## src/rtl/t_fsm_pkg.sv

```systemverilog
// Shared types and constants for the toggle line decoder and its matching moore_t encoder.
// Build macro TOGGLE_DEC_PARITY_EN appends one even-parity bit to every frame.
package t_fsm_pkg;

    typedef enum logic {
        S_RECV = 1'b0,
        S_FULL = 1'b1
    } state_t;

    // Line level both ends agree on after reset.
    localparam logic Z_INIT_DEFAULT = 1'b0;

`ifdef TOGGLE_DEC_PARITY_EN
    localparam int PARITY_BITS = 1;
`else
    localparam int PARITY_BITS = 0;
`endif

    function automatic int frame_len(input int w);
        return w + PARITY_BITS;
    endfunction

endpackage

```

## src/rtl/t_toggle_bitrec.sv

```systemverilog
// Bit recovery for a toggle-encoded line: each sampled level is XORed with the previous
// sampled level to recover one data bit. Exposes the bit combinationally and registered.
module t_toggle_bitrec
    import t_fsm_pkg::*;
#(
    parameter logic Z_INIT = Z_INIT_DEFAULT
) (
    input  logic clk,
    input  logic reset,
    input  logic i_z_in,
    input  logic i_z_valid,
    output logic o_bit,
    output logic o_x_out,
    output logic o_x_valid
);

    logic r_z_prev;
    logic r_x_out;
    logic r_x_valid;
    logic w_bit;

    assign w_bit     = i_z_in ^ r_z_prev;
    assign o_bit     = w_bit;
    assign o_x_out   = r_x_out;
    assign o_x_valid = r_x_valid;

    // z_prev only advances on sampled cycles, so idle gaps of any length are harmless.
    always_ff @(posedge clk) begin
        if (reset) begin
            r_z_prev  <= Z_INIT;
            r_x_out   <= 1'b0;
            r_x_valid <= 1'b0;
        end else begin
            r_x_valid <= i_z_valid;
            if (i_z_valid) begin
                r_z_prev <= i_z_in;
                r_x_out  <= w_bit;
            end
        end
    end

endmodule

```

## src/rtl/t_toggle_decoder.sv

```systemverilog
// Toggle line decoder: recovers bits, assembles W-bit words LSB first and offers them on a
// valid/ready port with sticky overflow. Macro TOGGLE_DEC_PARITY_EN adds an even-parity check.
module t_toggle_decoder
    import t_fsm_pkg::*;
#(
    parameter int   W      = 8,
    parameter logic Z_INIT = Z_INIT_DEFAULT
) (
    input  logic         clk,
    input  logic         reset,
    input  logic         z_in,
    input  logic         z_valid,
    output logic         x_out,
    output logic         x_valid,
    output logic [W-1:0] data_out,
    output logic         data_valid,
    input  logic         data_ready,
    output logic         overflow,
    output logic         parity_err
);

    localparam int FRAME_LEN = frame_len(W);
    localparam int CNT_W     = $clog2(FRAME_LEN);
    localparam logic [CNT_W-1:0] LAST_CNT = CNT_W'(FRAME_LEN - 1);

    logic             w_bit;
    logic             w_last;
    logic [W-1:0]     w_word;
    logic [CNT_W-1:0] r_bit_cnt;
    logic [W-1:0]     r_shift;
    logic [W-1:0]     r_data_out;
    logic             r_data_valid;
    logic             r_overflow;
    logic             w_load_perr;
    logic             r_parity_err;
    state_t           r_state;

    t_toggle_bitrec #(
        .Z_INIT(Z_INIT)
    ) u_bitrec (
        .clk      (clk),
        .reset    (reset),
        .i_z_in   (z_in),
        .i_z_valid(z_valid),
        .o_bit    (w_bit),
        .o_x_out  (x_out),
        .o_x_valid(x_valid)
    );

    assign w_last = z_valid && (r_bit_cnt == LAST_CNT);

    // Word as it stands with the current bit dropped into its slot; the parity bit
    // position matches no data slot, so it never lands in the word.
    for (genvar gi = 0; gi < W; gi++) begin : g_word
        assign w_word[gi] = (r_bit_cnt == CNT_W'(gi)) ? w_bit : r_shift[gi];
    end

`ifdef TOGGLE_DEC_PARITY_EN
    assign w_load_perr = (^r_shift) ^ w_bit;
`else
    assign w_load_perr = 1'b0;
`endif

    always_ff @(posedge clk) begin
        if (reset) begin
            r_bit_cnt <= '0;
            r_shift   <= '0;
        end else if (z_valid) begin
            r_shift   <= w_word;
            r_bit_cnt <= w_last ? '0 : r_bit_cnt + 1'b1;
        end
    end

    always_ff @(posedge clk) begin
        if (reset) begin
            r_state      <= S_RECV;
            r_data_out   <= '0;
            r_data_valid <= 1'b0;
            r_overflow   <= 1'b0;
            r_parity_err <= 1'b0;
        end else begin
            case (r_state)
                S_RECV: begin
                    if (w_last) begin
                        r_data_out   <= w_word;
                        r_parity_err <= w_load_perr;
                        r_data_valid <= 1'b1;
                        r_state      <= S_FULL;
                    end
                end
                S_FULL: begin
                    if (w_last && data_ready) begin
                        // Consumer takes the old word as the next one lands: no bubble.
                        r_data_out   <= w_word;
                        r_parity_err <= w_load_perr;
                    end else if (w_last) begin
                        r_overflow <= 1'b1;
                    end else if (data_ready) begin
                        r_data_valid <= 1'b0;
                        r_parity_err <= 1'b0;
                        r_state      <= S_RECV;
                    end
                end
                default: begin
                    r_state      <= S_RECV;
                    r_data_valid <= 1'b0;
                end
            endcase
        end
    end

    assign data_out   = r_data_out;
    assign data_valid = r_data_valid;
    assign overflow   = r_overflow;
    assign parity_err = r_parity_err;

endmodule
```

## config.mk

```make
export PLATFORM = asap7
export DESIGN_NAME = t_toggle_decoder
export DESIGN_NICKNAME = d
export VERILOG_FILES = /design/src/rtl/t_fsm_pkg.sv /design/src/rtl/t_toggle_bitrec.sv /design/src/rtl/t_toggle_decoder.sv
export SDC_FILE = /design/constraint.sdc
export NUM_CORES = 1
export LEC_CHECK = 0
export ABC_AREA = 1
export BUFFER_PORTS_ARGS = -buffer_cell BUFx2_ASAP7_75t_R
export CAP_MARGIN = 15
export CORE_MARGIN = 1
export CORE_UTILIZATION = 37
export CORNER = TC
export CTS_CLUSTER_DIAMETER = 15
export DETAILED_ROUTE_END_ITERATION = 7
export HOLD_SLACK_MARGIN = 3.0
export PLACE_DENSITY = 0.6
export REMOVE_ABC_BUFFERS = 1
export SYNTH_ARGS = -nofsm -noshare
export SYNTH_HDL_FRONTEND = slang
export SYNTH_SLANG_ARGS = --single-unit
```

## constraint.sdc

```tcl
# times in ps, capacitances in fF
create_clock -name clk -period 320 [get_ports clk]
set_clock_uncertainty 10 [all_clocks]
set_input_delay 16 -clock clk [delete_from_list [all_inputs] [get_ports clk]]
set_output_delay 16 -clock clk [all_outputs]
set_load 1 [all_outputs]
```

# --- Yosys cells after proc, flatten, opt, wreduce, memory -nomap -nowiden ---
# Cells that the tools add are included.
classes:
  n_addsub: 1
  multipliers: 0
  div: 0
  order_cmp: 0
  n_eq_ne: 14
  n_shift: 0
  mux: 25
  bitwise: 3
  n_reduce_logical: 7
ops:
  columns: ["op", "count"]
  rows:
  - ["1-bit 2-to-1 mux", 18]
  - ["8-bit 2-to-1 mux", 2]
  - ["8-bit case mux with 2 select lines", 1]
  - ["3-bit == test (second input constant)", 4]
  - ["2-bit inequality test (second input constant)", 4]
  - ["3-bit by 2-bit == test with 1-bit output (second input constant)", 2]
  - ["3-bit by 2-bit inequality test with 1-bit output (second input constant)", 2]
  - ["1-bit case mux with 2 select lines", 3]
  - ["3-bit AND reduction", 2]
  - ["4-bit AND reduction", 1]
  - ["3-bit by 1-bit adder with 3-bit output (second input constant)", 1]
  - ["3-bit by 1-bit == test with 1-bit output (second input constant)", 1]
  - ["3-bit logical NOT", 1]
  - ["3-bit 2-to-1 mux", 1]
  - ["1-bit logical AND", 2]
  - ["2-bit by 1-bit inequality test with 1-bit output (second input constant)", 1]
  - ["1-bit inverter", 2]
  - ["2-bit AND reduction", 1]
  - ["1-bit XOR", 1]
word_totals:
  register_bits: 26
  latch_bits: 0
  mem_bits_rw: 0
  rom_bits: 0
  input_bits: 5
  output_inout_bits: 13
  word_cells: 60
  memories: 0

# --- Depth between registers and ports, before layout ---
# Gate-level depths: netlist of run 1.
logic_depth:
  word_depth: 5
  ltp_mapped: 8

# --- Modules after synthesis ---
# From an unflattened synthesis of run 1, not the netlist that was laid out.
unflattened:
  cells_unflattened: 161
  hier_area_um2: 20.179
modules_own_cells:
  columns: ["module", "n_inst", "cells_each", "area_per_inst_um2"]
  rows:
  - ["t_toggle_decoder", 1, 146, 18.283]
  - ["t_toggle_bitrec", 1, 15, 1.895]

# --- Least setup slack after synthesis of run 1 ---
# No wires, ideal clock.
synth_path:
  path_kind: "reg-to-reg"
  start: "reg r_state"
  end: "reg r_data_out[0], in the netlist data_out[0]"
  setup_time_ps: 20.6
  t_arrival_ps: 170.6
  t_required_ps: 289.4
  path_slack_ps: 118.9
  stages_incl_launch_ff: 6
  synth_period_minus_slack_ps: 201.1
  path_cell_list: "DFFHQNx1 > NOR2x1 > INVx1 > NAND3x2 > NOR2x1 > NOR2x1"
synth_via:
  elab_chain_cells: 3
  word_cells_on_any_way: 5
  classes_between: "2 x eq/ne; 1 x mux; 1 x bitwise; 1 x reduce/logical"
synth_lines:
  columns: ["element", "line_no", "source"]
  rows:
  - ["from (decl)", "t_toggle_decoder.sv:36", "state_t r_state;"]
  - ["from (signal assigned)", "t_toggle_decoder.sv:76", "r_state <= S_RECV;"]
  - ["from (signal assigned)", "t_toggle_decoder.sv:88", "r_state <= S_FULL;"]
  - ["from (signal assigned)", "t_toggle_decoder.sv:101", "r_state <= S_RECV;"]
  - ["1-bit inverter", null, null]
  - ["2-bit inequality test (no line)", null, null]
  - ["2-bit AND reduction (no line)", null, null]
  - ["to (signal assigned)", "t_toggle_decoder.sv:85", "r_data_out <= w_word;"]
  - ["to (signal assigned)", "t_toggle_decoder.sv:94", "r_data_out <= w_word;"]
  - ["to (decl)", "t_toggle_decoder.sv:31", "logic [W-1:0] r_data_out;"]
# Parallel ways exist; a longest one is shown, timed or not.
# A chain may end at the register's enable or synchronous reset.

# --- Final worst setup path of run 1 ---
layout_path:
  start: "reg r_bit_cnt[0]"
  end: "reg r_data_out[4], in the netlist data_out[4]"
layout_via:
  elab_chain_cells: 5
  word_cells_on_any_way: 11
  classes_between: "4 x eq/ne; 4 x mux; 3 x reduce/logical"
layout_lines:
  columns: ["element", "line_no", "source"]
  rows:
  - ["from (decl)", "t_toggle_decoder.sv:29", "logic [CNT_W-1:0] r_bit_cnt;"]
  - ["from (signal assigned)", "t_toggle_decoder.sv:70", "r_bit_cnt <= w_last ? '0 : r_bit_cnt + 1'b1;"]
  - ["3-bit == test", "t_toggle_decoder.sv:50", "assign w_last = z_valid && (r_bit_cnt == LAST_CNT);"]
  - ["1-bit logical AND", "t_toggle_decoder.sv:50", null]
  - ["1-bit logical AND", "t_toggle_decoder.sv:92", "if (w_last && data_ready) begin"]
  - ["2-bit by 1-bit inequality test with 1-bit output (no line)", null, null]
  - ["2-bit AND reduction (no line)", null, null]
# Parallel ways exist; a longest one is shown, timed or not. The select of a mux whose other input is x is not followed.

==> flow_metrics.tcl, run 1 <==
set metrics [dict create \
    status "finished, final reports clean" \
    maxSlewViolCount 0 \
    routedWlPerCell_um 1.34 \
    cp_max_fo 8 \
    gp_congestion 0.488 \
    first_pass_iters 2 \
    cp.required_ps 347 \
    syn_avg_cell_area_um2 0.123 \
    antenna_left 0 \
    synth_largest_area_cell "DFFHQNx1" \
    coreArea_um2 51.2 \
    drc 0 \
    die_w_um 9.35 \
    syn_inst 162 \
    setup.worst_path.end_class "flip-flop" \
    yosysUniqueCellTypes 23 \
    async_flop_share_pct 0 \
    yosysTopAreaCellShare_pct 36.5 \
    relSlewSlack_pct 41.6 \
    clock_sinks 25 \
    post_cts_resized 0 \
    die_h_um 9.35 \
    route.m3.wl_um 155 \
    m2Wirelength_um 128 \
    yosysWarnings 1 \
    p_leak_nw 19.2 \
    path_class "reg2reg" \
    setup_viol 0 \
    synth_ff_type "DFFHQNx1" \
    ir_drop_mv 2.06 \
    fill_cells 281 \
    final_hold_viol_count 0 \
    yosysMostFrequentCell "INVx1" \
    synth_area_leaders "DFFHQNx1 36%, OA21x2 10%, NOR2x1 10%" \
    worst_setup_path_start_kind "flip-flop" \
    finalCriticalPeriod_ps 255 \
    dp_hpwl_um 237 \
    io_pins 18 \
    area_delta_synth_final_pct 14.1 \
    grt_pass1_wl_um 548 \
    route.m4.wl_um 25 \
    top_layer "M5" \
    dieArea_um2 87.4 \
    seq_area_frac_synth_pct 36.5 \
    clock_latency_ps 50 \
    htreeDepth 1 \
    diodes 0 \
    rows 26 \
    critPathArrivalTime_ps 282 \
    fin_tns_setup_ps 0 \
    drt_wl_total_um 316 \
    max_clock_freq_mhz 3910 \
    cts_made_buffers 3 \
    timing.hold.ws_ps 15.3 \
    cts_tree "built" \
    clkTransAtPathRegs_ps 41 \
    post-route-period-util_pct 79.8 \
    portBuffers 16 \
    synthesis.area_um2 20.0 \
    rsz0062_at_grt "no" \
    power_per_cell_area_nw_per_um2 7450 \
    grt_max_degree 21 \
    grt_usage_pct 4.90 \
    initial_core_util_pct 39.1 \
    regToRegSetupSlack_ps 65 \
    worstHoldStart "reset" \
    clock_path_buffers 2 \
    overflow 0 \
    ys_top_cells_by_count "27 x INVx1, 25 x DFFHQNx1, 23 x NOR2x1, 20 x OA21x2, 16 x OAI21x1" \
    via_count 1287 \
    worst-slew-pin-transition_ps 187 \
    hold_class "in2reg" \
    cts-root-buf "BUFx2" \
    crit_start "r_bit_cnt[0]" \
    synth-seq-cells 25 \
    drive_gt1_share_pct 33.9 \
    routed_via_density 5.48 \
    r2r_start "r_bit_cnt[0]" \
    max-cap-violations 0 \
    grt_pass1_vias 1295 \
    first_iter_violations 25 \
    final_nets 189 \
]
[state kept, by name (all words and copies together), names as in the netlist]
register,flops
data_out,8
r_shift,8
r_bit_cnt,3
data_valid,1
overflow,1
r_state,1
u_bitrec.o_x_out,1
u_bitrec.o_x_valid,1
u_bitrec.r_z_prev,1
[routing by layer]
layer | vias up | GRT usage [%]
M7 | - | 0
M6 | 0 | 0
M5 | 0 | 1.08
M4 | 8 | 2.34
M3 | 50 | 10.4
M2 | 691 | 9.85
M1 | 538 | -
[cells by family (layout without fill, tap and decap cells)]
kind of cell	after synthesis	after routing	synth area share, %
XOR/XNOR	1	1	0.802
flip-flops	25	25	36.5
buffers and inverters	41	62	12.3
other	1	1	0.219
AND/OR/NAND/NOR	48	48	24.7
AO/OA/AOI/OAI	46	46	25.5
[report_power, final]
part | leakage, nW | internal (mW) | switching, mW
combinational | 13.4 | 0.0128 | 0.0185
sequential | 5.57 | 0.0955 | 0.00307
clock | 0.273 | 0.0128 | 0.0273
total | 19.2 | 0.121 | 0.0489
[path summary, 6_finish.rpt]
path / depth (start not counted) / endpoint
max: 4 / data_out[4]
min: 5 / data_out[7]
max reg2reg: 4 / data_out[4]
min reg2reg: 3 / data_out[0]
[cells in the final DEF (no fill, tap or decap)]
cell type	count
BUFx2	29
INVx1	27
DFFHQNx1	25
NOR2x1	23
OA21x2	20
OAI21x1	16
NAND2x1	15
AOI21x1	6
INVx3	3
NOR2x2	2
NAND3x1	2
NAND3x2	2
AO21x1	2
AND3x1	2
BUFx3	2
XNOR2x2	1
INVx2	1
AND2x2	1
NOR3x1	1
AOI221x1	1
OA211x2	1
TIELOx1	1
[final cells by class]
| class | count | area, um^2 | share of cell area (%) |
|---|---|---|---|
| Inverter | 31 | 1.46 | 6.39 |
| Tie cell | 1 | 0.0437 | 0.192 |
| Timing Repair Buffer | 27 | 2.00 | 8.76 |
| Clock buffer | 4 | 0.292 | 1.28 |
| Tap cell | 52 | 1.52 | 6.65 |
| Multi-Input combinational cell | 95 | 10.2 | 44.8 |
| Sequential cell | 25 | 7.29 | 32.0 |
[per-stage QoR]
step | setup slack, ps | power [mW] | instance area, um^2 | std cells | util, %
after floorplan | 50.4 | 0.126 | 19.0 | 152 | -
after global placement | 74.9 | 0.132 | 21.9 | 222 | 42.7
after detailed placement | 66.6 | 0.132 | 21.9 | 222 | 42.7
after CTS | 62.4 | 0.171 | 22.8 | 235 | 44.6
after global routing | 51.1 | 0.175 | 22.8 | 235 | 44.6
final | 64.6 | 0.170 | 22.8 | 235 | 44.6
[what timing repair did]
action / 4_1_cts / 5_1_grt
hold buffers: 9 / 0
hold endpoints to repair: 6 / 0
setup buffers: 0 / 0
setup endpoints to repair: 0 / 0
[worst max-delay path, stage by stage (launching register included)]
cell	delay, ps
DFFHQNx1	99
NOR3x1	50
NAND3x2	43
NOR2x1	24
NOR2x1	14
No activity file was read; power rests on OpenSTA's default activity.
==> run 2, diff against run 1 <==
--- a/config.mk
+++ b/config.mk
@@ -14,7 +14,7 @@
 export CTS_CLUSTER_DIAMETER = 15
 export DETAILED_ROUTE_END_ITERATION = 7
 export HOLD_SLACK_MARGIN = 3.0
-export PLACE_DENSITY = 0.6
+export PLACE_DENSITY = 0.62
 export REMOVE_ABC_BUFFERS = 1
 export SYNTH_ARGS = -nofsm -noshare
 export SYNTH_HDL_FRONTEND = slang
==> constraint.sdc (replaced) <==
# times in ps, capacitances in fF
create_clock -name clk -period 220 [get_ports clk]
set_clock_uncertainty 10 [all_clocks]
set_input_delay 11 -clock clk [delete_from_list [all_inputs] [get_ports clk]]
set_output_delay 11 -clock clk [all_outputs]
set_load 1 [all_outputs]
==> run 2 against run 1 <==
  * Die area is the same
  * Clock power grew 48%
  * Global-route usage grew 0.21 points
  * Sequential share of layout area shrank 2.2 points
  * Setup slack lost 56 ps
  * Via count grew 5.0%
  * Critical path depth grew 4
  * Routed wire length grew 6.3%
==> flow_metrics.tcl, run 2 (synthesis results as in run 1) <==
set metrics [dict create \
    worst-path-stages 8 \
    ff2ff_path_depth 8 \
    rows 26 \
    grt_usage_pct 5.11 \
    crit_start "r_bit_cnt[0]" \
    fin_ws_ps 8.94 \
    setup_viol 0 \
    overflow 0 \
    via_count 1351 \
    cts-root-buf "BUFx2" \
    path_class "reg2reg" \
    routedWlPerCell_um 1.35 \
    p_leak_nw 22.5 \
    io_pins 18 \
    regToRegSetupSlack_ps 9 \
    whs_path_depth 5 \
    power_per_cell_area_nw_per_um2 10400 \
    antenna_left 0 \
    grt_pass1_wl_um 570 \
    cp_num_buf_inv 3 \
    cpPeakStageDelay_ps 65 \
    status "finished, final reports clean" \
    drc 0 \
    cp_cell_sequence "BUFx6f, INVx3, NAND2x1, INVx2, NAND2x1, OAI21x1, NOR2x1, NOR2x1" \
    dp_cells 229 \
    worst_setup_path_start_kind "flip-flop" \
    die_h_um 9.35 \
    cp.required_ps 252 \
    critPathArrivalTime_ps 243 \
    r2r-end "data_out[5]" \
    place_ws_ps -0.0682 \
    first_pass_iters 2 \
    drive_gt1_share_pct 40.1 \
    routed_via_density 5.43 \
    clock_sinks 25 \
    worst-slew-pin-transition_ps 74.4 \
    ff_latch_area_um2 7.29 \
    slowest_stage "DFFHQNx1" \
    dieArea_um2 87.4 \
    maxSlewViolCount 0 \
    fin_cells 249 \
    max-cap-violations 0 \
    placed_area_um2 22.6 \
    dp_hpwl_um 245 \
    stdcell_area_um2 24.5 \
    grt_max_degree 15 \
    initial_core_util_pct 39.1 \
    die_w_um 9.35 \
    htreeDepth 1 \
    first_iter_violations 54 \
    power_mw 0.254 \
    rsz0062_at_grt "no" \
    fill_cells 269 \
    max_clock_freq_mhz 4740 \
    endpoint "data_out[5]" \
    drt_wl_total_um 336 \
    finalCriticalPeriod_ps 211 \
    clock_latency_ps 50 \
    final_nets 203 \
    final_common_cell "BUFx2" \
    ir_drop_mv 2.46 \
    cts_made_buffers 3 \
    portBuffers 16 \
    cts_tree "built" \
    multi_input_area_um2 10.3 \
    critPathTopFamily "flip-flops" \
    relSlewSlack_pct 76.7 \
    post-route-period-util_pct 95.9 \
    final_cell_mix "29 x BUFx2, 25 x INVx1, 25 x DFFHQNx1" \
    coreArea_um2 51.2 \
    cp_max_fo 5 \
    final_hold_viol_count 0 \
    clkTransAtPathRegs_ps 43 \
    gp_congestion 0.481 \
    setup.worst_path.end_class "flip-flop" \
    area_delta_synth_final_pct 22.5 \
    grt_pass1_vias 1295 \
    r2r_start "r_bit_cnt[0]" \
    clock_path_buffers 2 \
    hold_class "in2reg" \
    diodes 0 \
    timing.hold.ws_ps 11.2 \
]
run 2: changes by cell type in the layout (fill, tap and decap cells not counted), sizes merged:
cell | before | now
BUF | 31 | 45
run 2: how the worst min path moves through the flow:
stage | from | end | slack (ps)
final | data_ready | data_valid | 11
after detailed placement | reset | r_state | 26
after floorplan | reset | data_out[7] | -4
after CTS | z_valid | r_bit_cnt[0] | 10
after global routing | z_in | u_bitrec.r_z_prev | 10
after global placement | reset | r_state | 27
run 2: cell type report:
type / instances / area share (%)
timing repair buffer: 41 / 14.4
tap: 52 / 6.19
clock buffer: 4 / 1.19
sequential: 25 / 29.8
inverter: 31 / 6.08
multi-input combinational: 95 / 42.2
tie: 1 / 0.179
run 2: worst register-to-register path, stage delays in order, from the launching register on:
cell and delay, ps:
DFFHQNx1 65, BUFx6f 28, INVx3 15, NAND2x1 16, INVx2 13, NAND2x1 10
OAI21x1 16, NOR2x1 17, NOR2x1 14
run 2: through the flow:
| step | TNS [ps] | util [%] |
|---|---|---|
| after floorplan | -512 | - |
| after global placement | 0 | 44.2 |
| after detailed placement | -0.0682 | 44.2 |
| after CTS | 0 | 46.3 |
| after global routing | 0 | 47.8 |
| final | 0 | 47.8 |
run 2: metal layers:
metal  share of wire, %  track usage, %  wire length (um)
M7                    0               0                 0
M6                    0               0                 0
M5                  4.8            2.30                16
M4                  6.3            1.31                21
M3                   49            10.2               164
M2                   40            11.1               133
run 2: repair_timing:
item,4_1_cts,5_1_grt
pin swaps,0,7
resized for setup,0,3
hold buffers,9,0
setup buffers,1,6
endpoints found under the setup margin,6,9
endpoints found under the hold margin,6,0
run 2: power breakdown:
part / switching (mW) / leakage, nW / internal, mW
clock network: 0.0408 / 0.273 / 0.0186
logic: 0.0310 / 16.7 / 0.0232
registers: 0.00198 / 5.57 / 0.139
total: 0.0738 / 22.5 / 0.181
==> run 3, diff against run 2 <==
==> constraint.sdc (replaced) <==
# times in ps, capacitances in fF
create_clock -name clk -period 190 [get_ports clk]
set_clock_uncertainty 10 [all_clocks]
set_input_delay 9.5 -clock clk [delete_from_list [all_inputs] [get_ports clk]]
set_output_delay 9.5 -clock clk [all_outputs]
set_load 1 [all_outputs]
==> run 3 against run 2 <==
  * The flow now finishes with violations (negative setup slack)
  * Clock power increased by 15%
  * Setup slack got worse by 29 ps
  * Combinational power increased by 25%
  * Sequential share of layout area decreased by 0.93 points
  * Worst hold slack got worse by 1.5 ps
  * Flip-flop and latch count unchanged
  * First-iteration DRC count unchanged
  * Critical path type unchanged
  * Final cell count increased by 2.4%
  * Sequential power increased by 16%
  * Power increased by 18%
==> flow_metrics.tcl, run 3 (synthesis results as in run 1) <==
set metrics [dict create \
    setup.worst_path.end_class "flip-flop" \
    route.m3.wl_um 170 \
    dp_cells 238 \
    fill_cells 281 \
    first_pass_iters 2 \
    ff2ff_path_depth 7 \
    path_class "reg2reg" \
    final_nets 209 \
    fin_cells 255 \
    status "finished with violations" \
    dp_hpwl_um 245 \
    drive_gt1_share_pct 42.9 \
    worst_setup_path_start_kind "flip-flop" \
    p_leak_nw 24.1 \
    grt_pass1_wl_um 585 \
    critPathArrivalTime_ps 238 \
    final_cell_mix "28 x BUFx2, 25 x DFFHQNx1, 24 x INVx1" \
    dieArea_um2 87.4 \
    clkTransAtPathRegs_ps 44 \
    relSlewSlack_pct 80.4 \
    maxSlewViolCount 0 \
    area_delta_synth_final_pct 26.4 \
    ff_latch_area_um2 7.29 \
    cp_max_fo 6 \
    cts_made_buffers 3 \
    io_pins 18 \
    first_iter_violations 54 \
    initial_core_util_pct 39.1 \
    whs_path_depth 5 \
    m2Wirelength_um 145 \
    antenna_left 0 \
    rows 26 \
    cp.required_ps 218 \
    ir_drop_mv 3.16 \
    violations "negative setup slack" \
    power_per_cell_area_nw_per_um2 11800 \
    drt_wl_total_um 343 \
    max_clock_freq_mhz 4770 \
    routed_via_density 5.33 \
    grt_max_degree 21 \
    post-route-period-util_pct 110 \
    die_h_um 9.35 \
    rsz0062_at_grt "yes" \
    route.m4.wl_um 14 \
    clock_sinks 25 \
    fin_ws_ps -19.6 \
    coreArea_um2 51.2 \
    die_w_um 9.35 \
    cts-root-buf "BUFx2" \
    worst-slew-pin-transition_ps 62.6 \
    cts_tree "built" \
    final_hold_viol_count 0 \
    place_ws_ps -23.6 \
    htreeDepth 1 \
    gp_congestion 0.479 \
    hold_class "in2reg" \
    grt_pass1_vias 1389 \
    diodes 0 \
    via_count 1360 \
    routedWlPerCell_um 1.35 \
    final_common_cell "BUFx2" \
    setup_viol 20 \
    multi_input_area_um2 10.4 \
    portBuffers 16 \
    regToRegSetupSlack_ps -20 \
    finalCriticalPeriod_ps 210 \
    grt_usage_pct 5.16 \
    drc 0 \
    clock_path_buffers 2 \
    max-cap-violations 0 \
    overflow 0 \
    clock_latency_ps 50 \
]
run 3: report_power, final:
group / internal (mW) / total (mW) / switching, mW
clock network: 0.0216 / 0.0687 / 0.0471
registers: 0.161 / 0.163 / 0.00217
logic: 0.0297 / 0.0675 / 0.0377
run 3: repair_timing:
action / CTS / global route
hold endpoints to repair: 11 / 0
gates cloned: 0 / 0
setup endpoints to repair: 21 / 21
resized for setup: 12 / 1
pin swaps: 17 / 6
hold buffers: 8 / 0
setup buffers: 4 / 1
run 3: final cells by class:
cell class,instances,share of cell area [%]
repair buffers,47,16.4
well taps,52,6.00
tie cells,1,0.173
multi-input cells,95,41.1
flip-flops and latches,25,28.9
inverters,31,6.29
clock buffers,4,1.15
run 3: critical path, cell delays in order, from the launching register on:
cell	delay, ps
DFFHQNx1	65
BUFx6f	28
NOR2x2	17
BUFx3	21
AOI21x1	10
AOI21x1	17
NOR2x1	15
NOR2x1	13
run 3: metal layers:
layer  track usage [%]  part of all wire, %  vias to the layer above
M2                11.0                   42                      734
M6                   0                    0                        0
M3                10.8                   50                       36
M5                1.91                  3.2                        0
M1                   -                    -                      577
M7                   0                    0                        -
M4                1.22                  4.1                       13
run 3: path summary, 6_finish.rpt:
kind                     start          end
setup reg to reg  r_bit_cnt[0]  data_out[3]
setup / recovery  r_bit_cnt[0]  data_out[3]
hold reg to reg    data_out[1]  data_out[1]
hold / removal           reset      r_state
run 3: per-stage QoR:
stage / utilization, % / setup TNS (ps) / cell area [um^2] / hold slack, ps / total power, mW
after floorplan: - / -1114 / 19.0 / -5.79 / 0.213
after global placement: 45.8 / -302 / 23.4 / 23.8 / 0.230
after detailed placement: 45.8 / -333 / 23.4 / 24.3 / 0.230
after CTS: 49.2 / -256 / 25.2 / 8.61 / 0.301
after global routing: 49.4 / -384 / 25.3 / 9.99 / 0.309
final: 49.4 / -253 / 25.3 / 9.67 / 0.299
